[config.mk]
export PLATFORM = asap7
export DESIGN_NAME = pipeline_hazard_ctrl
export DESIGN_NICKNAME = d
export VERILOG_FILES = /design/src/rtl/mips_pkg.sv /design/src/rtl/hazard_cmp.sv /design/src/rtl/pipeline_hazard_ctrl.sv
export SDC_FILE = /design/constraint.sdc
export NUM_CORES = 1
export LEC_CHECK = 0
export ABC_AREA = 0
export BUFFER_PORTS_ARGS = -buffer_cell BUFx2_ASAP7_75t_R
export CORE_MARGIN = 2.5
export CORE_UTILIZATION = 57
export CORNER = BC
export DETAILED_ROUTE_END_ITERATION = 10
export PLACE_DENSITY = 0.93
export SYNTH_ARGS = -nofsm -noshare
export SYNTH_HDL_FRONTEND = slang
export SYNTH_SLANG_ARGS = --single-unit
[constraint.sdc]
# times in ps, capacitances in fF
create_clock -name clk -period 324 [get_ports clk]
set_input_delay 64.8 -clock clk [delete_from_list [all_inputs] [get_ports clk]]
set_output_delay 64.8 -clock clk [all_outputs]
set_load 1 [all_outputs]
[src/rtl/mips_pkg.sv]
// mips_pkg: types and constants shared by the pipeline hazard controller.
//   hz_state_t : controller FSM state (RUN, STALL, FLUSH)
//   sb_slot_t  : one scoreboard entry, {valid, dest[4:0]}
//   REG_ZERO   : architectural zero register, never a real dependency
package mips_pkg;

   typedef enum logic [1:0] {RUN, STALL, FLUSH} hz_state_t;

   typedef struct packed {
      logic       valid;
      logic [4:0] dest;
   } sb_slot_t;

   localparam logic [4:0] REG_ZERO = 5'd0;

   // True when a valid in-flight slot will write register r.
   function automatic logic slot_match(input sb_slot_t s, input logic [4:0] r);
      return s.valid && (s.dest == r);
   endfunction

endpackage

[src/rtl/hazard_cmp.sv]
// hazard_cmp: checks one ID source register against the EX, MEM and WB
// scoreboard slots.
//   i_src      : source register number read by the ID instruction
//   i_uses     : the ID instruction actually reads i_src
//   i_ex_slot  : EX slot  {valid, dest}
//   i_mem_slot : MEM slot {valid, dest}
//   i_wb_slot  : WB slot  {valid, dest}
//   o_hit      : i_src is pending in at least one slot
module hazard_cmp
   import mips_pkg::*;
(
   input  logic [4:0] i_src,
   input  logic       i_uses,
   input  logic [5:0] i_ex_slot,
   input  logic [5:0] i_mem_slot,
   input  logic [5:0] i_wb_slot,
   output logic       o_hit
);

   sb_slot_t w_ex;
   sb_slot_t w_mem;
   sb_slot_t w_wb;

   assign w_ex  = sb_slot_t'(i_ex_slot);
   assign w_mem = sb_slot_t'(i_mem_slot);
   assign w_wb  = sb_slot_t'(i_wb_slot);

   // WB counts as pending: the register file does not forward a same-cycle write.
   assign o_hit = i_uses && (i_src != REG_ZERO) &&
                  (slot_match(w_ex, i_src) || slot_match(w_mem, i_src) ||
                   slot_match(w_wb, i_src));

endmodule

[src/rtl/pipeline_hazard_ctrl.sv]
// pipeline_hazard_ctrl: stall/redirect controller for a 5-stage MIPS pipeline
// without forwarding. A shadow scoreboard tracks destinations in EX/MEM/WB.
//   clk, reset          : clock, synchronous active-low reset
//   id_rs, id_rt        : source registers of the ID instruction
//   id_uses_rs/_rt      : ID instruction reads rs / rt
//   id_reg_write,id_dest: ID instruction writes id_dest
//   mem_pc_src          : taken branch resolved in MEM
//   pc_write,if_id_write: PC / IF-ID load enables
//   *_flush             : bubble injection per pipeline register
//   stall_cycles        : count of data-stall cycles
//   flush_events        : count of accepted redirects
module pipeline_hazard_ctrl
   import mips_pkg::*;
#(
   parameter int CNT_W = 32
) (
   input  logic             clk,
   input  logic             reset,
   input  logic [4:0]       id_rs,
   input  logic [4:0]       id_rt,
   input  logic             id_uses_rs,
   input  logic             id_uses_rt,
   input  logic             id_reg_write,
   input  logic [4:0]       id_dest,
   input  logic             mem_pc_src,
   output logic             pc_write,
   output logic             if_id_write,
   output logic             if_id_flush,
   output logic             id_ex_flush,
   output logic             ex_mem_flush,
   output logic [CNT_W-1:0] stall_cycles,
   output logic [CNT_W-1:0] flush_events
);

   hz_state_t        r_state;
   hz_state_t        w_next_state;
   sb_slot_t         r_ex_slot;
   sb_slot_t         r_mem_slot;
   sb_slot_t         r_wb_slot;
   logic [CNT_W-1:0] r_stall_cnt;
   logic [CNT_W-1:0] r_flush_cnt;

   logic w_rs_hit;
   logic w_rt_hit;
   logic w_hz;
   logic w_redirect;
   logic w_stall;

   hazard_cmp u_cmp_rs (
      .i_src      (id_rs),
      .i_uses     (id_uses_rs),
      .i_ex_slot  (r_ex_slot),
      .i_mem_slot (r_mem_slot),
      .i_wb_slot  (r_wb_slot),
      .o_hit      (w_rs_hit)
   );

   hazard_cmp u_cmp_rt (
      .i_src      (id_rt),
      .i_uses     (id_uses_rt),
      .i_ex_slot  (r_ex_slot),
      .i_mem_slot (r_mem_slot),
      .i_wb_slot  (r_wb_slot),
      .o_hit      (w_rt_hit)
   );

   assign w_hz = w_rs_hit || w_rt_hit;
   // In FLUSH, EX/MEM holds a squashed bubble, so a held mem_pc_src is stale.
   assign w_redirect = mem_pc_src && (r_state != FLUSH);
   // A redirect overrides a stall: the stalled ID instruction is wrong-path.
   assign w_stall = w_hz && !w_redirect;

   // Pipeline control outputs, forced safe while reset is low.
   always_comb begin
      pc_write     = 1'b1;
      if_id_write  = 1'b1;
      if_id_flush  = 1'b0;
      id_ex_flush  = 1'b0;
      ex_mem_flush = 1'b0;
      if (!reset) begin
         pc_write     = 1'b0;
         if_id_write  = 1'b0;
         if_id_flush  = 1'b1;
         id_ex_flush  = 1'b1;
         ex_mem_flush = 1'b1;
      end else if (w_redirect) begin
         if_id_flush  = 1'b1;
         id_ex_flush  = 1'b1;
         ex_mem_flush = 1'b1;
      end else if (w_hz) begin
         pc_write    = 1'b0;
         if_id_write = 1'b0;
         id_ex_flush = 1'b1;
      end else begin
         pc_write    = 1'b1;
         if_id_write = 1'b1;
      end
   end

   // FSM next-state logic.
   always_comb begin
      w_next_state = r_state;
      case (r_state)
         RUN: begin
            if (mem_pc_src)  w_next_state = FLUSH;
            else if (w_hz)   w_next_state = STALL;
            else             w_next_state = RUN;
         end
         STALL: begin
            if (mem_pc_src)  w_next_state = FLUSH;
            else if (!w_hz)  w_next_state = RUN;
            else             w_next_state = STALL;
         end
         FLUSH:   w_next_state = RUN;
         default: w_next_state = RUN;
      endcase
   end

   // State, scoreboard shift and event counters.
   always_ff @(posedge clk) begin
      if (!reset) begin
         r_state     <= RUN;
         r_ex_slot   <= '0;
         r_mem_slot  <= '0;
         r_wb_slot   <= '0;
         r_stall_cnt <= '0;
         r_flush_cnt <= '0;
      end else begin
         r_state <= w_next_state;
         if (id_ex_flush) begin
            r_ex_slot <= '0;
         end else begin
            r_ex_slot.valid <= id_reg_write && (id_dest != REG_ZERO);
            r_ex_slot.dest  <= id_dest;
         end
         r_mem_slot  <= ex_mem_flush ? sb_slot_t'(6'd0) : r_ex_slot;
         r_wb_slot   <= r_mem_slot;
         r_stall_cnt <= r_stall_cnt + {{(CNT_W-1){1'b0}}, w_stall};
         r_flush_cnt <= r_flush_cnt + {{(CNT_W-1){1'b0}}, w_redirect};
      end
   end

   assign stall_cycles = r_stall_cnt;
   assign flush_events = r_flush_cnt;

endmodule
== Yosys cells after proc, flatten, opt, wreduce, memory -nomap -nowiden ==
Index checks and enable logic that the tools add are counted.

* Add/sub/neg operators: 2
* Equality and inequality tests: 8
* Mux-type cells: 10
* Bitwise logic cells: 2
* Reductions and logical operators: 28

{| class="wikitable"
|+ Operator list
! kind !! number
|-
| adder 32 x 1 -> 32 bit || 2
|-
| == test 5 bit || 6
|-
| nonzero test 5 bit || 3
|-
| logical AND 1 bit || 13
|-
| two-way mux 1 bit || 9
|-
| OR reduction 2 bit || 3
|-
| logical OR 1 bit || 5
|-
| OR reduction 3 bit || 1
|-
| == test 2 x 1 -> 1 bit (second input constant) || 1
|-
| zero test 2 bit || 1
|-
| two-way mux 2 bit || 1
|-
| != test 2 bit (second input constant) || 1
|-
| inverter 1 bit || 2
|-
| AND reduction 2 bit || 1
|-
| zero test 1 bit || 1
|}

* Register bits: 84
* Output and inout bits: 69
* Word-level logic and storage cells: 60

== Longest topological paths before layout ==
Gate-level depths: netlist of run 1.

* Depth in word-level cells: 10
* Depth in mapped cells: 8

== Cells and area by module ==
A second synthesis of run 1 with hierarchy kept.

* Cell total of the unflattened synthesis: 551
* Area, all modules: 68.001 um^2

{| class="wikitable"
|+ By module, submodules not included
! module !! instances !! cells each !! area each (um^2) !! seq. area each (um^2)
|-
| pipeline_hazard_ctrl || 1 || 503 || 61.265 || 24.494
|-
| hazard_cmp || 2 || 24 || 3.368 || 0.000
|}

== Least setup slack after synthesis of run 1 ==
No wires, ideal clock.

* Path type: input-to-output
* Start: input port id_rt[1]
* End: output port pc_write
* Arrival: 244.5 ps
* Slack: 14.7 ps
* Stages: 8
* Cell sequence: XNOR2x2 OR4x1 OR3x1 NAND2x1 AOI22x1 BUFx2 OA21x2 BUFx2

* Cells in the longest elaborated chain, start to end: 9
* Elaborated cells between the ends (all ways): 15
* Those cells by class: 3 x eq/ne; 3 x mux; 9 x reduce/logical

{| class="wikitable"
|+ RTL lines
! element !! RTL line !! source
|-
| from (decl) || pipeline_hazard_ctrl.sv:20 || <nowiki>input logic [4:0] id_rt,</nowiki>
|-
| == test 5 bit || mips_pkg.sv:18 || <nowiki>return s.valid && (s.dest == r);</nowiki>
|-
| logical AND 1 bit || mips_pkg.sv:18 ||
|-
| logical OR 1 bit (2 in a row) || hazard_cmp.sv:30 || <nowiki>(slot_match(w_ex, i_src) || slot_match(w_mem, i_src) ||</nowiki>
|-
| logical AND 1 bit * || hazard_cmp.sv:29 || <nowiki>assign o_hit = i_uses && (i_src != REG_ZERO) &&</nowiki>
|-
| logical OR 1 bit * || pipeline_hazard_ctrl.sv:67 || <nowiki>assign w_hz = w_rs_hit || w_rt_hit;</nowiki>
|-
| two-way mux 1 bit * (3 in a row) || - ||
|-
| to (decl) || pipeline_hazard_ctrl.sv:26 || <nowiki>output logic pc_write,</nowiki>
|}

Every way passes the cells marked *; elsewhere a longest branch is shown, timed or not.

== Final worst setup path of run 1 ==
* Start: register r_mem_slot[1] in the netlist's numbering
* End: output port id_ex_flush

* Cells in the longest elaborated chain, start to end: 9
* Elaborated cells between the ends (all ways): 14
* Those cells by class: 2 x eq/ne; 3 x mux; 9 x reduce/logical

{| class="wikitable"
|+ RTL lines
! element !! RTL line !! source
|-
| from (decl) || pipeline_hazard_ctrl.sv:38 || <nowiki>sb_slot_t r_mem_slot;</nowiki>
|-
| from (signal assigned) || pipeline_hazard_ctrl.sv:136 || <nowiki>r_mem_slot <= ex_mem_flush ? sb_slot_t'(6'd0) : r_ex_slot;</nowiki>
|-
| == test 5 bit || mips_pkg.sv:18 ||
|-
| logical AND 1 bit || mips_pkg.sv:18 ||
|-
| logical OR 1 bit (2 in a row) || hazard_cmp.sv:30 ||
|-
| logical AND 1 bit || hazard_cmp.sv:29 ||
|-
| logical OR 1 bit * || pipeline_hazard_ctrl.sv:67 ||
|-
| two-way mux 1 bit * || pipeline_hazard_ctrl.sv:90 || <nowiki>end else if (w_hz) begin</nowiki>
|-
| two-way mux 1 bit * || pipeline_hazard_ctrl.sv:86 || <nowiki>end else if (w_redirect) begin</nowiki>
|-
| two-way mux 1 bit * || pipeline_hazard_ctrl.sv:80 || <nowiki>if (!reset) begin</nowiki>
|-
| to (decl) || pipeline_hazard_ctrl.sv:29 || <nowiki>output logic id_ex_flush,</nowiki>
|}

Marks and branches as above.

==> results.md, run 1 <==
- Area after DPL: 73.2 um2
- CP arrival: 251 ps
- Initial Util: 0.599
- Power, Total: 786 uW
- Outcome: finished clean
- CTS root buf: BUFx4
- First-pass GRT wire length: 2.20 mm
- Num Clock Sinks: 84
- P_sw: 182 uW
- Worst-margin pin slew: 113 ps
- CTS tree: done
- Register area share after synthesis: 0.375
- Sequential share of power: 0.505
- Syn Area/Cell: 0.125 um2
- IO Pins: 90
- H-tree Lvls: 3
- Core ar.: 109 um2
- Layout net count: 641
- FP Rows: 38
- Area leader, netlist: DFFHQNx1
- Rel. slew slack: 0.646
- Hold Crit Class: in -> reg
- Distinct cells, synth: 29
- Final min period: 315 ps
- First drt pass iteration count: 4
- # setup viols final: 0
- Synth top area cells: DFFHQNx1 (37%), OR4x1 (5.8%), XNOR2x2 (5.4%), INVx1 (5.2%), AND3x1 (4.7%)
- Clk pwr share: 0.420
- Final wirelength: 1.45 mm
- CTS Buffer Depth: 2
- Hpwl dp: 1.12 mm
- Chip height: 15.7 um
- Diode count: 0
- Switching part of the total power: 0.232
- Vias in the first global route: 4480
- Post-Syn Nets: 543
- Average wire per standard cell: 2.07 um
- F_max: 3170 MHz
- Cell with the most instances after synthesis: DFFHQNx1
- Final core utilization: 0.702
- Layout cell share with drive strength beyond 1: 0.376
- LEAKAGE: 50.6 nW
- Critical Path RT: 259 ps
- Cell area after layout: 76.6 um2
- Placer Congestion: 0.530
- Worst-path fanout max: 3
- Critical Path End Type: output pin
- Die area: 247 um2
- Synth-to-Final Area Change: 17.2%
- Async SR Flop Fraction: 0
- Antenna Nets Post-Route: 0
- Clk Latency, worst-skew pair: 49 ps
- Yosys top cell area share: 0.375
- Post-synth top cells: DFFHQNx1 (84), INVx1 (77), OR4x1 (37), AND3x1 (35), OR3x1 (31)
- Initial DRC Count: 142
- Final Skew: 3.18 ps
- Die width: 15.7 um
- Worst vdd ir: 5.87 mV
- Max-slew violations: 0
- Post-Synthesis Cells: 522
- Max_cap viols: 0
- Num CTS Buffers: 9
- Total global-route track usage: 0.0680
- Syn. warnings: 1
- Gate power share: 0.075
- Port Buf Inserts: 89
- Hold Path Depth: 2
- Largest net degree at the start of global routing: 54
- Mapped Area: 65.4 um2
- CP startpoint kind: flip-flop
- Final worst-path cycle share: 0.973
- Pint: 603 uW
- Grt total ovfl: 0
- Vias: 4947
- Top FF cell, synth: DFFHQNx1
- FF-to-FF setup slack: 53 ps
- Clock Pin Slew Worst Setup and Hold Paths: 20 ps
- CP Class: reg -> out
- Endpoints failing hold: 0
- Total power per unit cell area: 10300 nW/um2
- DR vias/cell: 7.06
- DRC: 0
- Synth Register Bits: 84
- R2R depth: 8
layout make-up:
type,instances,area (um2)
tap,76,2.22
clock buffer,12,2.03
clock inverter,4,0.394
inverter,77,3.37
timing repair buffer,106,7.98
multi-input combinational,342,36.1
sequential,84,24.5
fill,518,32.5
final timing paths:
check,startpoint,end
max,r_mem_slot[1],id_ex_flush
min,id_reg_write,r_ex_slot[5]
max reg2reg,flush_events[0],flush_events[17]
min reg2reg,r_state[1],r_state[1]
power by group through the flow:
stage	sequential [mW]	clock (mW)	combinational (mW)
2_1_floorplan	0.412	0	0.0414
4_1_cts	0.397	0.331	0.0553
3_5_place_dp	0.413	0	0.0552
3_3_place_gp	0.413	0	0.0544
5_1_grt	0.397	0.344	0.0616
6_report	0.397	0.330	0.0590
kinds of logic after synthesis:
kind of cell	Yosys count	synth area share
AOI/OAI and AO/OA	67	0.117
buffers and inverters	96	0.0729
xor gates and xnor gates	40	0.0986
DFF	84	0.375
and+or+nand+nor	235	0.337
critical path: stages (launching register included):
cell	delay (ps)
DFFHQNx1	48
XNOR2x2	28
OR4x1	27
OR3x1	25
NAND2x1	17
AO22x2	23
NOR2x1	10
INVx1	8
BUFx2	14
through the flow:
| stage | std cells | setup WS, ps | hold WS (ps) | TNS (ps) |
|---|---|---|---|---|
| finish | 701 | 8.65 | 23.4 | 0 |
| global route | 701 | -1.85 | 20.0 | -1.85 |
| CTS | 690 | 0.0228 | 21.9 | 0 |
| detailed placement | 674 | 24.2 | 39.5 | 0 |
| global placement | 674 | 24.6 | 38.9 | 0 |
| floorplan | 522 | 14.7 | 37.6 | 0 |
placed cells by master (no fill, tap or decap), drive strengths merged:
cell    Yosys  routed
AND2       30      30
AO21       15      15
NOR2       27      27
AO211       1       1
AOI22       4       4
AND5        1       1
OR3        32      32
OR5        18      18
AND4        7       7
AND3       37      37
OA211       7       7
DFFHQN     84      84
XOR2       16      16
AO31        2       2
AOI21       5       5
OA21       15      15
NOR3        3       3
BUF        19     118
INV        77      81
XNOR2      24      24
OR2        15      15
OR4        37      37
OAI21      17      17
AO22        1       1
NAND2      28      28
sequential cells by signal, indices dropped and copies added, names as in the netlist:
signal / flops
flush_events: 32
stall_cycles: 32
r_ex_slot: 6
r_mem_slot: 6
r_wb_slot: 6
r_state: 2
per-layer routing:
| layer | up-vias | GRT usage | routed length [um] |
|---|---|---|---|
| M7 | - | 0 | 0 |
| M6 | 0 | 0 | 0 |
| M5 | 0 | 0.0257 | 68 |
| M4 | 62 | 0.0382 | 182 |
| M3 | 346 | 0.129 | 702 |
| M2 | 2574 | 0.139 | 496 |
| M1 | 1965 | - | - |
timing repair:
item | CTS | global route
setup buffers | 0 | 11
endpoints found under the setup margin | 1 | 1
gates resized for setup | 1 | 1
hold buffers | 0 | 0
pin swaps | 0 | 2
No activity file was read; power rests on OpenSTA's default activity.
==> run 2, diff against run 1 <==
--- a/config.mk
+++ b/config.mk
@@ -12,6 +12,9 @@
 export CORNER = BC
 export DETAILED_ROUTE_END_ITERATION = 10
 export PLACE_DENSITY = 0.93
+export REMOVE_ABC_BUFFERS = 1
 export SYNTH_ARGS = -nofsm -noshare
 export SYNTH_HDL_FRONTEND = slang
+export SYNTH_HIERARCHICAL = 1
+export SYNTH_MINIMUM_KEEP_SIZE = 0
 export SYNTH_SLANG_ARGS = --single-unit
==> run 2 against run 1 <==
  * First-iteration DRC count is 27% lower
  * Sequential share of layout area is 0.31 points lower
  * Combinational power is 1% higher
  * Count of clock-buffer cells in the layout is 1 lower
  * Critical endpoint unchanged
==> results.md, run 2 <==
- Vias in the first global route: 4823 (was 4480)
- Total global-route track usage: 0.0705 (was 0.0680)
- Final min period: 317 ps (was 315 ps)
- Layout cell share with drive strength beyond 1: 0.381 (was 0.376)
- Placer Congestion: 0.547 (was 0.530)
- Worst vdd ir: 10.0 mV (was 5.87 mV)
- Area leader, netlist: DFFHQNx1 (unchanged)
- Final wirelength: 1.49 mm (was 1.45 mm)
- Wl on M2: 486 um (was 496 um)
- Die area: 254 um2 (was 247 um2)
- Final core utilization: 0.676 (was 0.702)
- F_max: 3160 MHz (was 3170 MHz)
- Core ar.: 114 um2 (was 109 um2)
- R2R Path End: stall_cycles[29] (was flush_events[17])
- Commonest non-fill, non-tap cell in the layout: INVx1 (was BUFx2)
- CP startpoint kind: flip-flop (unchanged)
- LEAKAGE: 51.3 nW (was 50.6 nW)
- Post-synth top cells: INVx1 (96), DFFHQNx1 (84), AND2x2 (46), XNOR2x2 (43), OR3x1 (38) (was DFFHQNx1 (84), INVx1 (77), OR4x1 (37), AND3x1 (35), OR3x1 (31))
- Diode count: 0 (unchanged)
- Critical Path End Type: output pin (unchanged)
- Num Clock Sinks: 84 (unchanged)
- Vias: 5070 (was 4947)
- Hold Crit Class: in -> reg (unchanged)
- Slowest stage delay, CP: 36 ps (was 48 ps)
- Max-slew violations: 0 (unchanged)
- Register area share after synthesis: 0.360 (was 0.375)
- CTS tree: done (unchanged)
- Cell with the most instances after synthesis: INVx1 (was DFFHQNx1)
- Hpwl dp: 1.20 mm (was 1.12 mm)
- Mapped Area: 68.0 um2 (was 65.4 um2)
- Final worst-path cycle share: 0.978 (was 0.973)
- Average wire per standard cell: 2.07 um (about the same)
- FF-to-FF Start: r_mem_slot[3] (was flush_events[0])
- Grt total ovfl: 0 (unchanged)
- DR vias/cell: 7.08 (was 7.06)
- Outcome: finished clean (unchanged)
- Worst path cell trace: INVx1 -> XNOR2x2 -> AND2x2 -> AO22x1 -> OA211x2 -> NOR2x1 -> BUFx3 -> AND3x1 -> INVx1 -> BUFx2 (was XNOR2x2 -> OR4x1 -> OR3x1 -> NAND2x1 -> AO22x2 -> NOR2x1 -> INVx1 -> BUFx2)
- Clk Latency, worst-skew pair: 49 ps (about the same)
- Distinct cells, synth: 30 (was 29)
- Routed M3 length: 732 um (was 702 um)
- Num CTS Buffers: 9 (unchanged)
- Clock Pin Slew Worst Setup and Hold Paths: 20 ps (about the same)
- Total power per unit cell area: 9510 nW/um2 (was 10300 nW/um2)
- Unrepaired setup endpoints after global routing: no
- Final Skew: 3.45 ps (was 3.18 ps)
- Async SR Flop Fraction: 0 (unchanged)
- Rel. slew slack: 0.732 (was 0.646)
- H-tree Lvls: 3 (unchanged)
- Antenna Nets Post-Route: 0 (unchanged)
- CP Class: reg -> out (unchanged)
- Layout net count: 654 (was 641)
- Synth Register Bits: 84 (unchanged)
- Most frequent CP cell: INVx1
- Die width: 15.9 um (was 15.7 um)
- Top FF cell, synth: DFFHQNx1 (unchanged)
- CTS root buf: BUFx4 (unchanged)
- Endpoints failing hold: 0 (unchanged)
- FP Rows: 39 (was 38)
- Cell area after layout: 77.3 um2 (was 76.6 um2)
- Synth top area cells: DFFHQNx1 (36%), XNOR2x2 (10%), INVx1 (6.2%), AND2x2 (5.9%), OR3x1 (4.9%) (was DFFHQNx1 (37%), OR4x1 (5.8%), XNOR2x2 (5.4%), INVx1 (5.2%), AND3x1 (4.7%))
- Initial DRC Count: 104 (was 142)
- CP Launch Point: r_ex_slot[1] (was r_mem_slot[1])
- Critical Path RT: 259 ps (about the same)
- Critical path capture point: id_ex_flush (unchanged)
- # fillers: 577 (was 518)
- Most frequent cells in the layout: INVx1 (92), BUFx2 (89), DFFHQNx1 (84) (was BUFx2 (89), DFFHQNx1 (83), INVx1 (77))
- Max_cap viols: 0 (unchanged)
- Worst-margin pin slew: 85.9 ps (was 113 ps)
- Setup_tns: 0 ps (unchanged)
- Yosys top cell area share: 0.360 (was 0.375)
- CP arrival: 252 ps (was 251 ps)
- FF-to-FF setup slack: 48 ps (was 53 ps)
- R2R depth: 10 (was 8)
- IO Pins: 90 (unchanged)
- Chip height: 15.9 um (was 15.7 um)
- Syn Area/Cell: 0.123 um2 (was 0.125 um2)
- Area after DPL: 75.3 um2 (was 73.2 um2)
- CTS Buffer Depth: 2 (unchanged)
- Syn. warnings: 34 (was 1)
- Largest net degree at the start of global routing: 35 (was 54)
- # setup viols final: 0 (unchanged)
- First drt pass iteration count: 4 (unchanged)
- CP max stage cell: DFFHQNx1 (unchanged)
- First-pass GRT wire length: 2.32 mm (was 2.20 mm)
- Worst-path fanout max: 4 (was 3)
- Post-Synthesis Cells: 551 (was 522)
- Synth-to-Final Area Change: 13.7% (was 17.2%)
- M4 Wirelength: 202 um (was 182 um)
- Port Buf Inserts: 89 (unchanged)
- Initial Util: 0.595 (was 0.599)
- DRC: 0 (unchanged)
- Buffer count from post-CTS setup fixing: 0 (unchanged)
-- run 2: changes by cell type in the layout (fill, tap and decap cells not counted), sizes merged, moves of 10 or more --
cell	delta
OA21	-12
AND2	+16
NAND2	-23
AO21	+13
XOR2	-16
XNOR2	+23
INV	+20
BUF	-12
AND5	+10
-- run 2: logic make-up after synthesis --
logic type      count (synthesis)  share of synthesized area
compound gates                 69                      0.116
simple gates                  231                      0.321
buf+inv                       120                     0.0909
xor+xnor                       47                      0.112
flops                          84                      0.360
-- run 2: layer usage --
layer  vias up  GRT usage  part of all wire
M6           0          0                 0
M1        2028          -                 -
M7           -          0                 0
M2        2658      0.138              0.33
M3         326      0.141              0.49
M5           0     0.0210             0.043
M4          58     0.0440              0.14
-- run 2: worst min path at each step --
stage | from | to | slack (ps) | depth (start not counted)
3_3_place_gp | r_state[1] | r_state[1] | 44 | 1
2_1_floorplan | r_ex_slot[5] | r_mem_slot[5] | 41 | 2
4_1_cts | id_reg_write | r_ex_slot[5] | 22 | 2
5_1_grt | id_reg_write | r_ex_slot[5] | 21 | 2
3_5_place_dp | r_state[1] | r_state[1] | 44 | 1
6_report | id_reg_write | r_ex_slot[5] | 24 | 2
-- run 2: area by class of cell --
cell class	count	area (um2)	area share
clock buffer	11	1.59	0.0206
clock inverter	5	0.365	0.00471
inverter	96	4.26	0.0551
multi-input combinational	347	37.3	0.483
sequential	84	24.5	0.317
tap	78	2.27	0.0294
timing repair buffer	95	7.01	0.0907
-- run 2: worst max-delay path, delay by kind of cell, from the launching register on --
| kind | cells | cell delay, ps |
|---|---|---|
| xor+xnor | 1 | 27 |
| buf+inv | 4 | 52 |
| simple gates | 3 | 46 |
| compound gates | 2 | 42 |
| flops | 1 | 36 |
-- run 2: per-stage QoR --
stage | hold slack (ps) | worst slack (ps) | std cells | power [mW]
after floorplan | 41.2 | 34.4 | 527 | 0.447
after global placement | 43.7 | 21.5 | 700 | 0.469
after detailed placement | 43.9 | 15.7 | 700 | 0.470
after CTS | 22.2 | 5.03 | 716 | 0.735
after global routing | 20.6 | 0.514 | 716 | 0.750
final | 23.5 | 7.14 | 716 | 0.736
-- run 2: power by group --
group          switching, mW  internal (mW)
registers            0.00245          0.393
logic                 0.0283         0.0315
clock network          0.144          0.136
total                  0.175          0.560
-- run 2: timing repair --
item	CTS	global route
setup endpoints to repair	0	1
hold buffers	0	0
resized for setup	0	4
==> run 3, diff against run 2 <==
==> constraint.sdc (replaced) <==
# times in ps, capacitances in fF
create_clock -name clk -period 320 [get_ports clk]
set_input_delay 64 -clock clk [delete_from_list [all_inputs] [get_ports clk]]
set_output_delay 64 -clock clk [all_outputs]
set_load 1 [all_outputs]
==> run 3 against run 2 <==
  * Non-clock buffer count is 4 lower
  * First-iteration DRC count grew 49%
  * Utilization did not move
  * Final cell count shrank 0.56%
  * Worst setup slack better by 5.0 ps
  * Register-to-register slack worse by 21 ps
  * Sequential share of layout area stayed put
  * Sequential power is 1% higher
  * Hold slack got worse by 0.40 ps
  * Count of clock-buffer cells in the layout increased by 2
  * Highest routed layer unchanged
==> results.md, run 3 (synthesis gave the netlist of run 2 again) <==
- Outcome: finished clean (unchanged)
- Vias: 5091 (was 5070)
- Clock Pin Slew Worst Setup and Hold Paths: 22 ps (was 20 ps)
- Worst vdd ir: 6.32 mV (was 10.0 mV)
- Rel. slew slack: 0.667 (was 0.732)
- Max-slew violations: 0 (unchanged)
- Final worst-path cycle share: 0.962
- Worst-path fanout max: 5 (was 4)
- Largest net degree at the start of global routing: 47 (was 35)
- Synth-to-Final Area Change: 13.7% (unchanged)
- Clk pwr share: 0.408 (was 0.381)
- # fillers: 558 (was 577)
- H-tree Lvls: 3 (unchanged)
- Layout net count: 650 (was 654)
- CP arrival: 244 ps (was 252 ps)
- Unrepaired setup endpoints after global routing: no (unchanged)
- CP startpoint kind: flip-flop (unchanged)
- Die area: 254 um2 (unchanged)
- Critical Path RT: 256 ps (was 259 ps)
- Max_cap viols: 0 (unchanged)
- Commonest non-fill, non-tap cell in the layout: INVx1 (unchanged)
- Final Skew: 3.69 ps (was 3.45 ps)
- Power, Total: 777 uW (was 736 uW)
- P_sw: 177 uW (was 175 uW)
- Setup_tns: 0 ps (unchanged)
- First-pass GRT wire length: 2.29 mm (was 2.32 mm)
- Buffer count from post-CTS setup fixing: 0 (unchanged)
- First drt pass iteration count: 2 (was 4)
- M4 Wirelength: 205 um (was 202 um)
- Hold Crit Class: in -> reg (unchanged)
- CP Class: reg -> out (unchanged)
- F_max: 3250 MHz
- Antenna Nets Post-Route: 0 (unchanged)
- Total power per unit cell area: 10100 nW/um2 (was 9510 nW/um2)
- # setup viols final: 0 (unchanged)
- Most frequent cells in the layout: INVx1 (90), BUFx2 (89), DFFHQNx1 (84) (was INVx1 (92), BUFx2 (89), DFFHQNx1 (84))
- Chip height: 15.9 um (unchanged)
- Hpwl dp: 1.18 mm (was 1.20 mm)
- Critical Path End Type: output pin (unchanged)
- Initial Util: 0.595 (unchanged)
- Core ar.: 114 um2 (unchanged)
- CTS tree: done (unchanged)
- Die width: 15.9 um (unchanged)
- Vias in the first global route: 4819 (was 4823)
- Endpoints failing hold: 0 (unchanged)
- Port Buf Inserts: 89 (unchanged)
- Sequential share of power: 0.515 (was 0.537)
- Final min period: 308 ps
- Num CTS Buffers: 9 (unchanged)
- CTS Buffer Depth: 2 (unchanged)
- Total global-route track usage: 0.0696 (was 0.0705)
- Worst-margin pin slew: 107 ps (was 85.9 ps)
- LEAKAGE: 51.2 nW (was 51.3 nW)
- Final wirelength: 1.48 mm (was 1.49 mm)
- Pint: 600 uW (was 560 uW)
- Diode count: 0 (unchanged)
- CTS root buf: BUFx4 (unchanged)
- Clk Latency, worst-skew pair: 50 ps (was 49 ps)
- DRC: 0 (unchanged)
- Gate power share: 0.077 (was 0.081)
- IO Pins: 90 (unchanged)
- Layout cell share with drive strength beyond 1: 0.380 (was 0.381)
- Initial DRC Count: 155 (was 104)
- Routed M3 length: 719 um (was 732 um)
- DR vias/cell: 7.15 (was 7.08)
- FP Rows: 39 (unchanged)
- Grt total ovfl: 0 (unchanged)
- Average wire per standard cell: 2.08 um (was 2.07 um)
- Placer Congestion: 0.542 (was 0.547)
- Num Clock Sinks: 84 (unchanged)
- Switching part of the total power: 0.228 (was 0.238)
- Cts hold-fix bufs: 0 (unchanged)
- Wl on M2: 485 um (was 486 um)
[run 3: through the flow]
step / std cells / util / hold WS [ps] / instance area (um2) / setup WS (ps)
after floorplan: 527 / - / 41.2 / 66.0 / 31.2
after global placement: 697 / 0.657 / 43.5 / 75.0 / 12.2
after detailed placement: 697 / 0.657 / 44.2 / 75.0 / 6.97
after CTS: 713 / 0.676 / 21.9 / 77.3 / 3.25
after global routing: 712 / 0.676 / 20.6 / 77.3 / 5.51
final: 712 / 0.676 / 23.1 / 77.3 / 12.1
[run 3: area by class of cell]
| cell class | count | area (um2) | share of cell area |
|---|---|---|---|
| Tap cell | 78 | 2.27 | 0.0294 |
| Clock inverter | 3 | 0.248 | 0.00321 |
| Multi-Input combinational cell | 347 | 37.3 | 0.483 |
| Timing Repair Buffer | 91 | 6.66 | 0.0862 |
| Clock buffer | 13 | 2.03 | 0.0262 |
| Inverter | 96 | 4.29 | 0.0554 |
| Sequential cell | 84 | 24.5 | 0.317 |
[run 3: worst paths after layout]
check | from | endpoint | slack (ps) | depth (start not counted)
worst max-delay path | r_ex_slot[0] | id_ex_flush | 12 | 9
worst min-delay path | id_reg_write | r_ex_slot[5] | 23 | 2
worst max register to register | r_mem_slot[2] | stall_cycles[29] | 26 | 10
worst min register to register | r_ex_slot[1] | r_mem_slot[1] | 45 | 2
[run 3: what timing repair did]
| item | in CTS | in global routing |
|---|---|---|
| endpoints found under the setup margin | 0 | 3 |
| resized for setup | 0 | 6 |
| endpoints found under the hold margin | 0 | 0 |
[run 3: power groups by stage]
stage	registers (mW)	clock network, mW	logic [mW]
CTS	0.400	0.319	0.0599
floorplan	0.415	0	0.0372
detailed placement	0.416	0	0.0598
global route	0.400	0.330	0.0619
global placement	0.416	0	0.0583
finish	0.400	0.317	0.0599
[run 3: layer usage]
metal / share of wire / GRT usage
M6: 0 / 0
M3: 0.49 / 0.141
M2: 0.33 / 0.131
M7: 0 / 0
M4: 0.14 / 0.0443
M5: 0.048 / 0.0233
[run 3: critical path, stage by stage (launching register included)]
cell	delay, ps
DFFHQNx1	40
INVx2	11
XNOR2x2	25
AND4x1	13
AO22x1	18
OA211x2	23
NOR2x1	18
AND3x1	23
INVx1	7
BUFx2	14
